--- config.mk ---
export PLATFORM = asap7
export DESIGN_NAME = id_scan_arbiter
export DESIGN_NICKNAME = d
export VERILOG_FILES = /design/src/rtl/id_scan_arbiter.sv
export SDC_FILE = /design/constraint.sdc
export NUM_CORES = 1
export LEC_CHECK = 0
export ABC_CLOCK_PERIOD_IN_PS = 490
export BUFFER_PORTS_ARGS = -buffer_cell BUFx2_ASAP7_75t_R
export CELL_PAD_IN_SITES_DETAIL_PLACEMENT = 1
export CELL_PAD_IN_SITES_GLOBAL_PLACEMENT = 2
export CORE_UTILIZATION = 39
export CORNER = BC
export DETAILED_ROUTE_END_ITERATION = 10
export PLACE_DENSITY = 0.83
export RECOVER_POWER = 100
export SETUP_SLACK_MARGIN = 15.0
export SLEW_MARGIN = 20
export SYNTH_ARGS = -nofsm -noshare
export SYNTH_HDL_FRONTEND = slang
export SYNTH_SLANG_ARGS = --single-unit
--- constraint.sdc ---
# times in ps, capacitances in fF
create_clock -name clk -period 490 [get_ports clk]
set_input_delay 24.5 -clock clk [delete_from_list [all_inputs] [get_ports clk]]
set_output_delay 24.5 -clock clk [all_outputs]
set_load 2 [all_outputs]
--- src/rtl/id_scan_arbiter.sv ---
`default_nettype none
// ============================================================================
// Module   : id_scan_arbiter
// Brief    : Shares one identifier recognizer between two char-stream
//            requesters, granting it token-by-token in round-robin order.
// Revision : 1.0
// ============================================================================
module id_scan_arbiter #(
    parameter logic [7:0] DELIM   = 8'h2F,
    parameter int         MAX_LEN = 16,
    parameter int         CNT_W   = 8
) (
    input  logic             clk,
    input  logic             reset,
    input  logic [7:0]       req_char0,
    input  logic             req_valid0,
    output logic             req_ready0,
    input  logic [7:0]       req_char1,
    input  logic             req_valid1,
    output logic             req_ready1,
    output logic [7:0]       fsm_char,
    input  logic             fsm_out,
    output logic [1:0]       grant,
    output logic             tok_done,
    output logic             tok_owner,
    output logic             tok_match,
    output logic             tok_ovf,
    output logic [CNT_W-1:0] match_cnt0,
    output logic [CNT_W-1:0] match_cnt1
);

    localparam int                CHAR_W    = $clog2(MAX_LEN + 1);
    localparam logic [CHAR_W-1:0] c_max_len = CHAR_W'(MAX_LEN);
    localparam logic [CNT_W-1:0]  c_cnt_max = '1;

    typedef enum logic [1:0] {
        S_IDLE   = 2'd0,
        S_STREAM = 2'd1,
        S_CLOSE  = 2'd2
    } state_t;

    state_t            r_state, w_state_nxt;
    logic [1:0]        r_grant, w_grant_nxt;
    logic [7:0]        r_fsm_char, w_fsm_char_nxt;
    logic [CHAR_W-1:0] r_char_cnt, w_char_cnt_nxt;
    logic              r_ovf_pend, w_ovf_nxt;
    logic              r_last_owner, w_last_owner_nxt;
    logic              r_tok_done, w_tok_done_nxt;
    logic              r_tok_owner, w_tok_owner_nxt;
    logic              r_tok_match, w_tok_match_nxt;
    logic              r_tok_ovf, w_tok_ovf_nxt;
    logic [CNT_W-1:0]  r_match_cnt0, r_match_cnt1;
    logic              w_inc0, w_inc1;

    // Owner index is only meaningful while a grant is held (STREAM/CLOSE).
    logic       w_owner;
    logic       w_sel_valid;
    logic [7:0] w_sel_char;

    assign w_owner     = r_grant[1];
    assign w_sel_valid = w_owner ? req_valid1 : req_valid0;
    assign w_sel_char  = w_owner ? req_char1  : req_char0;

    always_comb begin
        w_state_nxt      = r_state;
        w_grant_nxt      = r_grant;
        w_fsm_char_nxt   = r_fsm_char;
        w_char_cnt_nxt   = r_char_cnt;
        w_ovf_nxt        = r_ovf_pend;
        w_last_owner_nxt = r_last_owner;
        w_tok_done_nxt   = 1'b0;
        w_tok_owner_nxt  = r_tok_owner;
        w_tok_match_nxt  = r_tok_match;
        w_tok_ovf_nxt    = r_tok_ovf;
        w_inc0           = 1'b0;
        w_inc1           = 1'b0;
        req_ready0       = 1'b0;
        req_ready1       = 1'b0;

        case (r_state)
            S_IDLE: begin
                w_fsm_char_nxt = DELIM;
                if (req_valid0 || req_valid1) begin
                    if (req_valid0 && req_valid1)
                        w_grant_nxt = r_last_owner ? 2'b01 : 2'b10;
                    else
                        w_grant_nxt = req_valid0 ? 2'b01 : 2'b10;
                    w_char_cnt_nxt = '0;
                    w_state_nxt    = S_STREAM;
                end
            end
            S_STREAM: begin
                if (r_char_cnt == c_max_len) begin
                    // Token too long: close it; the remaining chars form a new token.
                    w_fsm_char_nxt = DELIM;
                    w_ovf_nxt      = 1'b1;
                    w_state_nxt    = S_CLOSE;
                end else begin
                    req_ready0 = ~w_owner;
                    req_ready1 = w_owner;
                    if (w_sel_valid) begin
                        w_fsm_char_nxt = w_sel_char;
                        if (w_sel_char == DELIM)
                            w_state_nxt = S_CLOSE;
                        else
                            w_char_cnt_nxt = r_char_cnt + 1'b1;
                    end
                end
            end
            S_CLOSE: begin
                // fsm_out now reflects the last token char; DELIM resets the recognizer.
                w_fsm_char_nxt   = DELIM;
                w_tok_done_nxt   = 1'b1;
                w_tok_owner_nxt  = w_owner;
                w_tok_ovf_nxt    = r_ovf_pend;
                w_tok_match_nxt  = fsm_out & ~r_ovf_pend & (r_char_cnt != '0);
                w_inc0           = w_tok_match_nxt & ~w_owner;
                w_inc1           = w_tok_match_nxt & w_owner;
                w_last_owner_nxt = w_owner;
                w_grant_nxt      = 2'b00;
                w_ovf_nxt        = 1'b0;
                w_state_nxt      = S_IDLE;
            end
            default: w_state_nxt = S_IDLE;
        endcase
    end

    always_ff @(posedge clk or posedge reset) begin
        if (reset) begin
            r_state      <= S_IDLE;
            r_grant      <= 2'b00;
            r_fsm_char   <= DELIM;
            r_char_cnt   <= '0;
            r_ovf_pend   <= 1'b0;
            r_last_owner <= 1'b1;
            r_tok_done   <= 1'b0;
            r_tok_owner  <= 1'b0;
            r_tok_match  <= 1'b0;
            r_tok_ovf    <= 1'b0;
            r_match_cnt0 <= '0;
            r_match_cnt1 <= '0;
        end else begin
            r_state      <= w_state_nxt;
            r_grant      <= w_grant_nxt;
            r_fsm_char   <= w_fsm_char_nxt;
            r_char_cnt   <= w_char_cnt_nxt;
            r_ovf_pend   <= w_ovf_nxt;
            r_last_owner <= w_last_owner_nxt;
            r_tok_done   <= w_tok_done_nxt;
            r_tok_owner  <= w_tok_owner_nxt;
            r_tok_match  <= w_tok_match_nxt;
            r_tok_ovf    <= w_tok_ovf_nxt;
            if (w_inc0 && (r_match_cnt0 != c_cnt_max))
                r_match_cnt0 <= r_match_cnt0 + 1'b1;
            if (w_inc1 && (r_match_cnt1 != c_cnt_max))
                r_match_cnt1 <= r_match_cnt1 + 1'b1;
        end
    end

    assign fsm_char   = r_fsm_char;
    assign grant      = r_grant;
    assign tok_done   = r_tok_done;
    assign tok_owner  = r_tok_owner;
    assign tok_match  = r_tok_match;
    assign tok_ovf    = r_tok_ovf;
    assign match_cnt0 = r_match_cnt0;
    assign match_cnt1 = r_match_cnt1;

endmodule
`default_nettype wire

--- asap7_excerpts/config.mk ---
# Excerpt of asap7/config.mk
# The design's config.mk overrides what is set with ?=.
export DONT_USE_CELLS          = *x1p*_ASAP7* *xp*_ASAP7*
export DONT_USE_CELLS          += SDF* ICG*
export IO_PLACER_H             ?= M4
export IO_PLACER_V             ?= M5
export PLACE_DENSITY ?= 0.60
export MIN_ROUTING_LAYER       ?= M2
export MIN_CLK_ROUTING_LAYER   ?= M4
export MAX_ROUTING_LAYER       ?= M7
--- asap7_excerpts/tech.lef ---
# Excerpt of asap7/lef/asap7_tech_1x_201209.lef
LAYER M2
  TYPE ROUTING ;
  DIRECTION HORIZONTAL ;
  WIDTH 0.018 ;
  PITCH 0.045 0.036 ;
END M2
LAYER M3
  TYPE ROUTING ;
  DIRECTION VERTICAL ;
  PITCH 0.036 ;
  WIDTH 0.018 ;
END M3
LAYER M4
  TYPE ROUTING ;
  DIRECTION HORIZONTAL ;
  PITCH 0.048 ;
  WIDTH 0.024 ;
END M4
LAYER M5
  TYPE ROUTING ;
  DIRECTION VERTICAL ;
  PITCH 0.048 ;
  WIDTH 0.024 ;
END M5
LAYER M6
  TYPE ROUTING ;
  DIRECTION HORIZONTAL ;
  PITCH 0.064 ;
  WIDTH 0.032 ;
END M6
LAYER M7
  TYPE ROUTING ;
  DIRECTION VERTICAL ;
  PITCH 0.064 ;
  WIDTH 0.032 ;
  TYPE ROUTING ;
  DIRECTION VERTICAL ;
END M7
# Excerpt of asap7/lef/asap7sc7p5t_28_R_1x_220121a.lef
SITE asap7sc7p5t
  CLASS CORE ;
  SIZE 0.054 BY 0.270 ;
END asap7sc7p5t
--- asap7_excerpts/setRC.tcl ---
# Excerpt of asap7/setRC.tcl
# Resistance in kohm and capacitance in fF, per um of wire. Final timing uses extracted values instead.
set_layer_rc -layer M2 -resistance 4.62311E-02 -capacitance 1.84542E-01
set_layer_rc -layer M3 -resistance 3.63251E-02 -capacitance 1.53955E-01
set_layer_rc -layer M4 -resistance 2.03083E-02 -capacitance 1.89434E-01
set_layer_rc -layer M5 -resistance 1.93005E-02 -capacitance 1.71593E-01
set_layer_rc -layer M6 -resistance 1.18619E-02 -capacitance 1.76146E-01
set_layer_rc -layer M7 -resistance 1.25311E-02 -capacitance 1.47030E-01
set_wire_rc -signal -resistance 3.23151E-02 -capacitance 1.73323E-01
set_wire_rc -clock -resistance 5.13971E-02 -capacitance 1.44549E-01
--- asap7_excerpts/cells.lib ---
/* Parts of the Liberty data used for synthesis and timing (excerpt, values as in the source). It
   holds, for a selection of cell families, the type with the most total area after synthesis of run
   1. Some cells of the worst setup path after layout of run 1 are included. Some of that path's
   arcs have their delay table, with only the index points near the path's slews and loads. Of an
   arc's conditions, only those that set its delay on the path are kept. Units and nominal
   conditions, the same in each file, are given once. Other cells, attributes and tables are
   omitted. */
/* asap7/lib/NLDM/asap7sc7p5t_AO_RVT_FF_nldm_211120.lib.gz */
library (asap7sc7p5t_AO_RVT_FF_nldm_211120) {
  delay_model : table_lookup;
  capacitive_load_unit (1,ff);
  leakage_power_unit : "1pW";
  time_unit : "1ps";
  voltage_unit : "1V";
  nom_temperature : 0;
  nom_voltage : 0.77;
  operating_conditions (PVT_0P77V_0C) {
    process : 1;
    temperature : 0;
    voltage : 0.77;
  }
  lu_table_template (delay_template_7x7_x1) {
    variable_1 : input_net_transition;
    variable_2 : total_output_net_capacitance;
  }
  cell (AO21x1_ASAP7_75t_R) {
    area : 0.08748;
    pin (Y) {
      direction : output;
      function : "(A1 * A2) + (B)";
      timing () {
        related_pin : "A1";
        timing_sense : positive_unate;
        timing_type : combinational;
        cell_fall (delay_template_7x7_x1) {
          index_1 ("5, 10, 20, 40");
          index_2 ("5.76, 11.52");
          values ( \
            "27.1479, 40.5492", \
            "28.649, 42.0583", \
            "31.5558, 44.9752", \
            "36.0342, 49.4996" \
          );
        }
      }
    }
    pin (A1) {
      direction : input;
      capacitance : 0.620008;
    }
    pin (A2) {
      direction : input;
      capacitance : 0.634173;
    }
    pin (B) {
      direction : input;
      capacitance : 0.634463;
    }
  }
  cell (AO22x1_ASAP7_75t_R) {
    area : 0.13122;
    pin (Y) {
      direction : output;
      function : "(A1 * A2) + (B1 * B2)";
      timing () {
        related_pin : "B2";
        timing_sense : positive_unate;
        timing_type : combinational;
        when : "(!A1 * A2 * B1)";
        cell_fall (delay_template_7x7_x1) {
          index_1 ("10, 20");
          index_2 ("0.72, 1.44");
          values ( \
            "18.5216, 20.8743", \
            "21.5681, 23.885" \
          );
        }
      }
    }
    pin (A1) {
      direction : input;
      capacitance : 0.415121;
    }
    pin (A2) {
      direction : input;
      capacitance : 0.451093;
    }
    pin (B1) {
      direction : input;
      capacitance : 0.439486;
    }
    pin (B2) {
      direction : input;
      capacitance : 0.466129;
    }
  }
}
/* asap7/lib/NLDM/asap7sc7p5t_INVBUF_RVT_FF_nldm_220122.lib.gz */
library (asap7sc7p5t_INVBUF_RVT_FF_nldm_211120) {
  lu_table_template (delay_template_7x7_x1) {
    variable_1 : input_net_transition;
    variable_2 : total_output_net_capacitance;
  }
  cell (INVx1_ASAP7_75t_R) {
    area : 0.04374;
    leakage_power () {
      value : 32.6162;
    }
    pin (Y) {
      direction : output;
      function : "!A";
      timing () {
        related_pin : "A";
        timing_sense : negative_unate;
        timing_type : combinational;
        cell_fall (delay_template_7x7_x1) {
          index_1 ("40, 80, 160");
          index_2 ("11.52, 23.04, 46.08");
          values ( \
            "40.9069, 67.4718, 120.526", \
            "53.035, 80.1167, 133.667", \
            "69.4384, 104.651, 159.314" \
          );
        }
      }
    }
    pin (A) {
      direction : input;
      capacitance : 0.683716;
    }
  }
}
/* asap7/lib/NLDM/asap7sc7p5t_OA_RVT_FF_nldm_211120.lib.gz */
library (asap7sc7p5t_OA_RVT_FF_nldm_211120) {
  lu_table_template (delay_template_7x7_x1) {
    variable_1 : input_net_transition;
    variable_2 : total_output_net_capacitance;
  }
  cell (OA211x2_ASAP7_75t_R) {
    area : 0.11664;
    pin (Y) {
      direction : output;
      function : "(A1 * B * C) + (A2 * B * C)";
      timing () {
        related_pin : "A2";
        timing_sense : positive_unate;
        timing_type : combinational;
        cell_fall (delay_template_7x7_x1) {
          index_1 ("10, 20, 40, 80");
          index_2 ("2.88, 5.76, 11.52");
          values ( \
            "26.3436, 30.8953, 38.6125", \
            "29.4031, 33.9049, 41.622", \
            "35.0184, 39.5436, 47.3294", \
            "43.6046, 48.3554, 56.2732" \
          );
        }
      }
    }
    pin (A1) {
      direction : input;
      capacitance : 0.541166;
    }
    pin (A2) {
      direction : input;
      capacitance : 0.570419;
    }
    pin (B) {
      direction : input;
      capacitance : 0.437017;
    }
    pin (C) {
      direction : input;
      capacitance : 0.447261;
    }
  }
  cell (OAI21x1_ASAP7_75t_R) {
    area : 0.11664;
    leakage_power () {
      value : 91.5746;
    }
    pin (Y) {
      direction : output;
      function : "(!A1 * !A2) + (!B)";
    }
    pin (A1) {
      direction : input;
      capacitance : 1.23921;
    }
    pin (A2) {
      direction : input;
      capacitance : 1.07892;
    }
    pin (B) {
      direction : input;
      capacitance : 1.37889;
    }
  }
}
/* asap7/lib/NLDM/asap7sc7p5t_SIMPLE_RVT_FF_nldm_211120.lib.gz */
library (asap7sc7p5t_SIMPLE_RVT_FF_nldm_250407) {
  lu_table_template (delay_template_7x7) {
    variable_1 : input_net_transition;
    variable_2 : total_output_net_capacitance;
  }
  cell (OR5x1_ASAP7_75t_R) {
    area : 0.11664;
    pin (Y) {
      direction : output;
      function : "(A) + (B) + (C) + (D) + (E)";
      timing () {
        related_pin : "A";
        timing_sense : positive_unate;
        timing_type : combinational;
        cell_fall (delay_template_7x7) {
          index_1 ("40, 80, 160, 320");
          index_2 ("1.44, 2.88");
          values ( \
            "36.5633, 41.723", \
            "43.9722, 49.1674", \
            "55.4229, 60.6812", \
            "73.1669, 78.7508" \
          );
        }
      }
    }
    pin (A) {
      direction : input;
      capacitance : 0.56734;
    }
    pin (B) {
      direction : input;
      capacitance : 0.522478;
    }
    pin (C) {
      direction : input;
      capacitance : 0.520474;
    }
    pin (D) {
      direction : input;
      capacitance : 0.52088;
    }
    pin (E) {
      direction : input;
      capacitance : 0.561649;
    }
  }
}
/* asap7/lib/NLDM/asap7sc7p5t_SEQ_RVT_FF_nldm_220123.lib */
library (asap7sc7p5t_SEQ_RVT_FF_nldm_220123) {
  lu_table_template (delay_template_7x7) {
    variable_1 : input_net_transition;
    variable_2 : total_output_net_capacitance;
  }
  cell (DFFASRHQNx1_ASAP7_75t_R) {
    area : 0.37908;
    leakage_power () {
      value : 190.671;
    }
    pin (QN) {
      direction : output;
      function : "IQN";
      timing () {
        related_pin : "CLK";
        timing_sense : non_unate;
        timing_type : rising_edge;
        cell_rise (delay_template_7x7) {
          index_1 ("20, 40, 80");
          index_2 ("11.52, 23.04");
          values ( \
            "76.7139, 107.432", \
            "80.6348, 111.372", \
            "85.7843, 116.456" \
          );
        }
      }
    }
    pin (CLK) {
      direction : input;
      capacitance : 0.503152;
    }
    pin (D) {
      direction : input;
      capacitance : 0.623429;
    }
    pin (RESETN) {
      direction : input;
      capacitance : 0.802909;
    }
    pin (SETN) {
      direction : input;
      capacitance : 1.16446;
    }
    ff (IQN,IQNN) {
      clear : "!SETN";
      clocked_on : "CLK";
      next_state : "!D";
      preset : "!RESETN";
    }
  }
}
Cells and area after synthesis of run 1, for the excerpt's cell types:

Instances and area
* DFFASRHQNx1: count 39, area 14.784 um2
* INVx1: count 42, area 1.837 um2
* OAI21x1: count 13, area 1.516 um2
* AO21x1: count 12, area 1.050 um2
* OR5x1: count 6, area 0.700 um2
* AO22x1: count 4, area 0.525 um2
* OA211x2: count 3, area 0.350 um2
* other types (28): count 119, area 12.466 um2
* total: count 238, area 33.228 um2

Slew, load and delay along the final worst setup path of run 1:

With extracted wires. A load is pins plus wire; the timer also models wire resistance, so a delay can differ from the table's value at that load.

* path type: reg-to-reg
* launch clock arrival: 38.5 ps

Arc by arc
* DFFASRHQNx1: timing arc CLK -> QN, transitions rise -> rise, input wire delay 0.0 ps, slew at the input 25.8 ps, fanout 15, load 12.50 fF, arc delay 79.7 ps
* INVx1: timing arc A -> Y, transitions rise -> fall, input wire delay 1.3 ps, slew at the input 84.9 ps, fanout 18, load 15.93 fF, arc delay 62.7 ps
* OR5x1: timing arc A -> Y, transitions fall -> fall, input wire delay 2.6 ps, slew at the input 97.1 ps, fanout 2, load 1.87 fF, arc delay 47.9 ps
* AO21x1: timing arc A1 -> Y, transitions fall -> fall, input wire delay 0.1 ps, slew at the input 19.0 ps, fanout 7, load 6.66 fF, arc delay 32.8 ps
* OA211x2: timing arc A2 -> Y, transitions fall -> fall, input wire delay 0.9 ps, slew at the input 37.8 ps, fanout 4, load 3.72 fF, arc delay 35.6 ps
* AO22x1: timing arc B2 -> Y, transitions fall -> fall, input wire delay 0.4 ps, slew at the input 19.0 ps, fanout 1, load 0.71 fF, arc delay 21.2 ps

* arrival: 323.8 ps
* data required time: 526.0 ps
* path slack: 202.2 ps

==> run metrics, run 1 <==
status=completed; WS Path Type=reg -> reg; Reg clk slew, reported paths=26 ps; Netlist cell types=35; GRT Overall Usage=under 10%; Final ANT Viol Nets=0; Top FF cell, synth=DFFASRHQNx1; Post-CTS Setup Inserts=0; DRT Wirelength=between 600 and 700 um; commonest non-fill, non-tap cell in the layout=BUFx2; CP Capture Point=r_char_cnt[1]$_DFFE_PP0P_; worst r2r dst=r_char_cnt[1]$_DFFE_PP0P_; IO Pins=53; worst r2r src=grant[1]$_DFFE_PP0P_; most frequent cells in the layout=58 x BUFx2, 43 x INVx1, 39 x DFFASRHQNx1, 39 x TIEHIx1, 14 x AND2x2; DR WL M3=341 um; crit share post-route=58.73%; Max Buffers Root-to-Sink=2; #FFs+latches synth=39; max_cap viols=0; Hold Crit Class=in -> reg; first-pass GRT wire length=1135 um; Worst EP required=~530 ps; Seq/Total Area, Yosys=between 40% and 50%; share of cells above drive strength 1=29.75%; clk_skew=between 3 and 4 ps; Remaining Overflow, GRT=0; Critical Path Sink Type=flop; hold buffers post-CTS=0; Core ar.=81.79 um2; synthesized instance count=about 240; routed len/inst=1.740 um; Pins Over Slew Limit=0; CP Data Arrival Time=324 ps; die width=11.23 um; Synth Cell Area=33.23 um2; Worst R2R Path Depth=5; DRC viols=0; CTS tree=built; clock buffer count from CTS=5; CTS HTree Levels=2; R2R setup slack=202 ps; M2 Routed Length=256 um; VDD IR max=2643 uV; # port buffers=52; final setup margin=202.2 ps; total clock sinks=39; asr flop ratio synth=100.0%; Max FO, Critical Path=18; initial DRC count=58; filler instances=579; RSZ-0062 raised after global routing=false; number of vias per cell=6.212; Final min period=287.8 ps; syn_area_per_cell=around 0.14 um2; Final #Nets=roughly 350; estimated wirelength of the detail-placed design=~540 um; Final Hold Vio Count=0; 1st-pass router iterations=2; PwrDens=approximately 12000 mW/mm2; GPL Wtd Cong=a little over 0.5; Slew HR=57.66%; Tot Pwr=0.0005047 W; chip height=between 10 and 15 um; LEAKAGE=20.15 nW; largest net degree at the start of global routing=40; yosys warns=1; Setup crit start=grant[1]$_DFFE_PP0P_; setup tns final=0 ps; Achievable Freq=3475 MHz; clk root buf=BUFx2; Setup Viol. Count Final=0; wire length on M4=52 um; Clk Latency, worst-skew pair=a little under 40 ps; # rows=33; vias in the first global route=2474; Syn-to-layout area delta=22.16%; via count=2435; # resized after CTS=0; Initial Util=about two fifths; Ant. Diodes=0; crit start category=flop; Setup WS pre-CTS=229.1 ps; die area=126.1 um2; Slew @ Worst Pin=135.5 ps
[sequential cells by signal, summed over array words and instances (netlist names)]
name	cells
r_char_cnt	5
tok_ovf	1
match_cnt0	8
tok_done	1
fsm_char	8
r_state	2
r_last_owner	1
tok_owner	1
tok_match	1
match_cnt1	8
grant	2
r_ovf_pend	1
[area by class of cell]
class | instances | area [um2] | area share (%)
Tap cell | 66 | 1.925 | 4.741
Timing Repair Buffer | 53 | 3.864 | 9.519
Sequential cell | 39 | 14.78 | 36.42
Multi-Input combinational cell | 145 | 15.66 | 38.58
Clock buffer | 7 | 0.7727 | 1.904
Inverter | 43 | 1.881 | 4.634
Tie cell | 39 | 1.706 | 4.203
[synth_stat cells (all sizes together) (3+ instances only)]
cell | count | share of area, %
INV | 43 | 5.7
DFFASRHQN | 39 | 44
AND2 | 14 | 3.7
AO21 | 13 | 3.5
NAND2 | 13 | 3.4
OAI21 | 13 | 4.6
OR3 | 12 | 3.2
AND3 | 10 | 2.6
BUF | 10 | 2.5
AOI21 | 9 | 3.2
XNOR2 | 7 | 3.4
OA21 | 6 | 1.8
OR2 | 6 | 1.6
OR5 | 6 | 2.1
AND4 | 5 | 1.5
NOR2 | 5 | 1.3
AO22 | 4 | 1.6
AND5 | 3 | 1.6
AOI211 | 3 | 1.6
OA211 | 3 | 1.1
OR4 | 3 | 0.92
[cell families after synthesis]
logic type | synth area share [%]
xor gates and xnor gates | 3.423
DFF | 44.49
AOI/OAI and AO/OA | 20.84
and+or+nand+nor | 22.90
other | 0.1316
buffers and inverters | 8.205
[per-layer routing]
metal	track usage [%]	share of wire [%]	vias up
M5	2.178	4.7	0
M6	0	0	0
M4	2.485	7.6	36
M3	14.77	50	104
M1	-	-	942
M7	0	0	-
M2	14.47	38	1353
[critical path, stage by stage (launching register included)]
cell         delay, ps
DFFASRHQNx1         80
INVx1               63
OR5x1               48
AO21x1              33
OA211x2             36
AO22x1              21
[through the flow]
| stage | hold slack [ps] | util [%] | instance area, um2 | std cells |
|---|---|---|---|---|
| floorplan | 36.88 | - | 34.89 | 276 |
| global placement | 38.25 | 48.73 | 39.86 | 385 |
| detailed placement | 38.57 | 48.73 | 39.86 | 385 |
| CTS | 7.995 | 49.68 | 40.63 | 392 |
| global route | 7.068 | 49.63 | 40.59 | 392 |
| finish | 9.229 | 49.63 | 40.59 | 392 |
[where the power goes]
group	total, W	internal, W	switching (W)
sequential	0.000189	0.000146	0.0000424
clock	0.0000764	0.0000368	0.0000396
combinational	0.000240	0.000113	0.000127
[how the worst min path moves through the flow]
stage / startpoint / endpoint / slack, ps / cells past startpoint
6_report: req_valid1 / grant[1]$_DFFE_PP0P_ / 9 / 2
3_3_place_gp: tok_match$_DFFE_PP0P_ / tok_match$_DFFE_PP0P_ / 38 / 1
2_1_floorplan: tok_match$_DFFE_PP0P_ / tok_match$_DFFE_PP0P_ / 37 / 1
4_1_cts: req_valid1 / grant[1]$_DFFE_PP0P_ / 8 / 2
5_1_grt: req_valid1 / grant[1]$_DFFE_PP0P_ / 7 / 2
3_5_place_dp: tok_match$_DFFE_PP0P_ / tok_match$_DFFE_PP0P_ / 39 / 1
Note: power is estimated with default switching activity, not from simulation.
==> run 2, diff against run 1 <==
--- a/config.mk
+++ b/config.mk
@@ -5,14 +5,14 @@
 export SDC_FILE = /design/constraint.sdc
 export NUM_CORES = 1
 export LEC_CHECK = 0
-export ABC_CLOCK_PERIOD_IN_PS = 490
+export ABC_CLOCK_PERIOD_IN_PS = 240
 export BUFFER_PORTS_ARGS = -buffer_cell BUFx2_ASAP7_75t_R
 export CELL_PAD_IN_SITES_DETAIL_PLACEMENT = 1
 export CELL_PAD_IN_SITES_GLOBAL_PLACEMENT = 2
-export CORE_UTILIZATION = 39
+export CORE_UTILIZATION = 33
 export CORNER = BC
 export DETAILED_ROUTE_END_ITERATION = 10
-export PLACE_DENSITY = 0.83
+export PLACE_DENSITY = 0.75
 export RECOVER_POWER = 100
 export SETUP_SLACK_MARGIN = 15.0
 export SLEW_MARGIN = 20
==> constraint.sdc (replaced) <==
# times in ps, capacitances in fF
create_clock -name clk -period 240 [get_ports clk]
set_input_delay 12 -clock clk [delete_from_list [all_inputs] [get_ports clk]]
set_output_delay 12 -clock clk [all_outputs]
set_load 2 [all_outputs]
==> run 2 against run 1 <==
Against the previous run: register-to-register slack lost 180 ps; count of clock-buffer cells in the layout grew 1; worst setup slack lost 180 ps; via count grew 1.2%; clock power grew 100%; combinational power grew 140%; wire length grew 3.4%; worst hold slack lost 8.4 ps; highest routed layer unchanged; first-iteration DRC count shrank 26%; critical endpoint is now r_char_cnt[0]$_DFFE_PP0P_; total power grew 110%; flip-flop and latch count is the same.
==> run metrics, run 2 (synthesis results as in run 1) <==
first-pass GRT wire length=between 1000 and 1500 um; status=completed; slowest stage delay, CP=48 ps; CTS tree=built; via count=2465; Syn-to-layout area delta=25.84%; Core ar.=slightly below 100 um2; R2R setup slack=approximately 18 ps; clock buffer count from CTS=5; Initial Util=between 30% and 40%; clk root buf=BUFx2; total clock sinks=39; IO Pins=53; # resized after CTS=0; Slew @ Worst Pin=90.53 ps; Clk Latency, worst-skew pair=39 ps; largest net degree at the start of global routing=19; Final Instance Area=41.82 um2; GPL Wtd Cong=0.5295; cell area after placement=40.53 um2; WS Path Type=reg -> reg; Finished Core Util=43.06%; DRC viols=0; 1st-pass router iterations=3; Max FO, Critical Path=14; Final #Nets=about 360; crit share post-route=92.43%; Pins Over Slew Limit=0; # port buffers=52; Ant. Diodes=0; vias in the first global route=2392; PwrDens=25420 mW/mm2; Worst path slowest cell=DFFASRHQNx1; share of cells above drive strength 1=33.04%; DRT Wirelength=705 um; max_cap viols=0; Achievable Freq=4508 MHz; chip height=12.03 um; crit start category=flop; CTS HTree Levels=2; die width=12.03 um; number of vias per cell=5.954; routed len/inst=1.703 um; # rows=36; Critical Path Sink Type=flop; Final ANT Viol Nets=0; Final Hold Vio Count=0; die area=144.8 um2; initial DRC count=43; most frequent cells in the layout=67 x BUFx2, 42 x INVx1, 39 x DFFASRHQNx1, 39 x TIEHIx1, 14 x AND2x2; Setup Viol. Count Final=0; Remaining Overflow, GRT=0; LEAKAGE=about 21 nW; GRT Overall Usage=6.088%; VDD IR max=4719 uV; Final min period=roughly 220 ps; commonest non-fill, non-tap cell in the layout=BUFx2; estimated wirelength of the detail-placed design=between 500 and 600 um; RSZ-0062 raised after global routing=false; setup tns final=0 ps; Slew HR=71.71%; Hold Crit Class=in -> reg; clk_skew=3.616 ps; CP cell instances=BUFx2 -> AND5x1 -> AOI21x1 -> AO21x1 -> OA211x2 -> OAI22x1; Worst EP required=269 ps; Reg clk slew, reported paths=27 ps; filler instances=655; CP Data Arrival Time=251 ps; Max Buffers Root-to-Sink=2
run 2: cell count changes in the layout (fill, tap and decap cells not counted):
cell    delta
BUFx3      +7
AND5x2     -1
BUFx8      +1
BUFx2      +9
INVx2      +1
BUFx12     -1
AND5x1     +1
INVx1      -1
run 2: path summary, 6_finish.rpt:
kind | from | end | cells after the start
setup reg to reg | grant[1]$_DFFE_PP0P_ | r_char_cnt[0]$_DFFE_PP0P_ | 6
setup / recovery | grant[1]$_DFFE_PP0P_ | r_char_cnt[0]$_DFFE_PP0P_ | 6
hold reg to reg | tok_match$_DFFE_PP0P_ | tok_match$_DFFE_PP0P_ | 1
hold / removal | fsm_out | tok_match$_DFFE_PP0P_ | 4
max in group asynchronous | reset | r_last_owner$_DFFE_PP1P_ | 4
min in group asynchronous | reset | match_cnt1[4]$_DFFE_PP0P_ | 3
run 2: critical path, delay by kind of cell (launching register included):
kind,cells,cell delay (ps)
flip-flops,1,48
AO/OA/AOI/OAI,4,91
buffers and inverters,1,31
AND/OR/NAND/NOR,1,35
run 2: report_power, final:
| group | leakage (nW) | internal, W | switching, W |
|---|---|---|---|
| registers | 4.52 | 0.000298 | 0.0000458 |
| clock network | 0.565 | 0.0000708 | 0.0000819 |
| logic | 15.9 | 0.000258 | 0.000308 |
| total | 21.0 | 0.000627 | 0.000435 |
run 2: final cells by class:
cell class                 instances  area, um2  share of cell area, %
multi-input combinational        145      15.48                  37.03
tap                               72      2.100                  5.021
timing repair buffer              68      5.059                  12.10
sequential                        39      14.78                  35.36
inverter                          43      1.895                  4.533
clock buffer                       8     0.7873                  1.883
tie                               39      1.706                  4.080
run 2: stage by stage:
step	power, W	setup WS [ps]	hold slack [ps]	std cells
3_3_place_gp	0.0008991	25.58	35.68	396
5_1_grt	0.001110	13.27	0.3522	414
4_1_cts	0.001056	15.35	0.4188	409
2_1_floorplan	0.0007919	35.15	28.36	276
3_5_place_dp	0.0008989	22.46	36.65	396
6_report	0.001063	18.18	0.7955	414
run 2: layer usage:
metal | vias up | GRT usage, % | routed length (um)
M1 | 973 | - | -
M2 | 1372 | 13.12 | 280
M3 | 93 | 11.87 | 336
M4 | 27 | 2.987 | 63
M5 | 0 | 1.908 | 25
M6 | 0 | 0 | 0
M7 | - | 0 | 0
run 2: repair_timing:
item | in CTS | in global routing
hold endpoints to repair | 16 | 0
setup buffers | 0 | 5
hold buffers | 5 | 0
setup endpoints to repair | 0 | 2
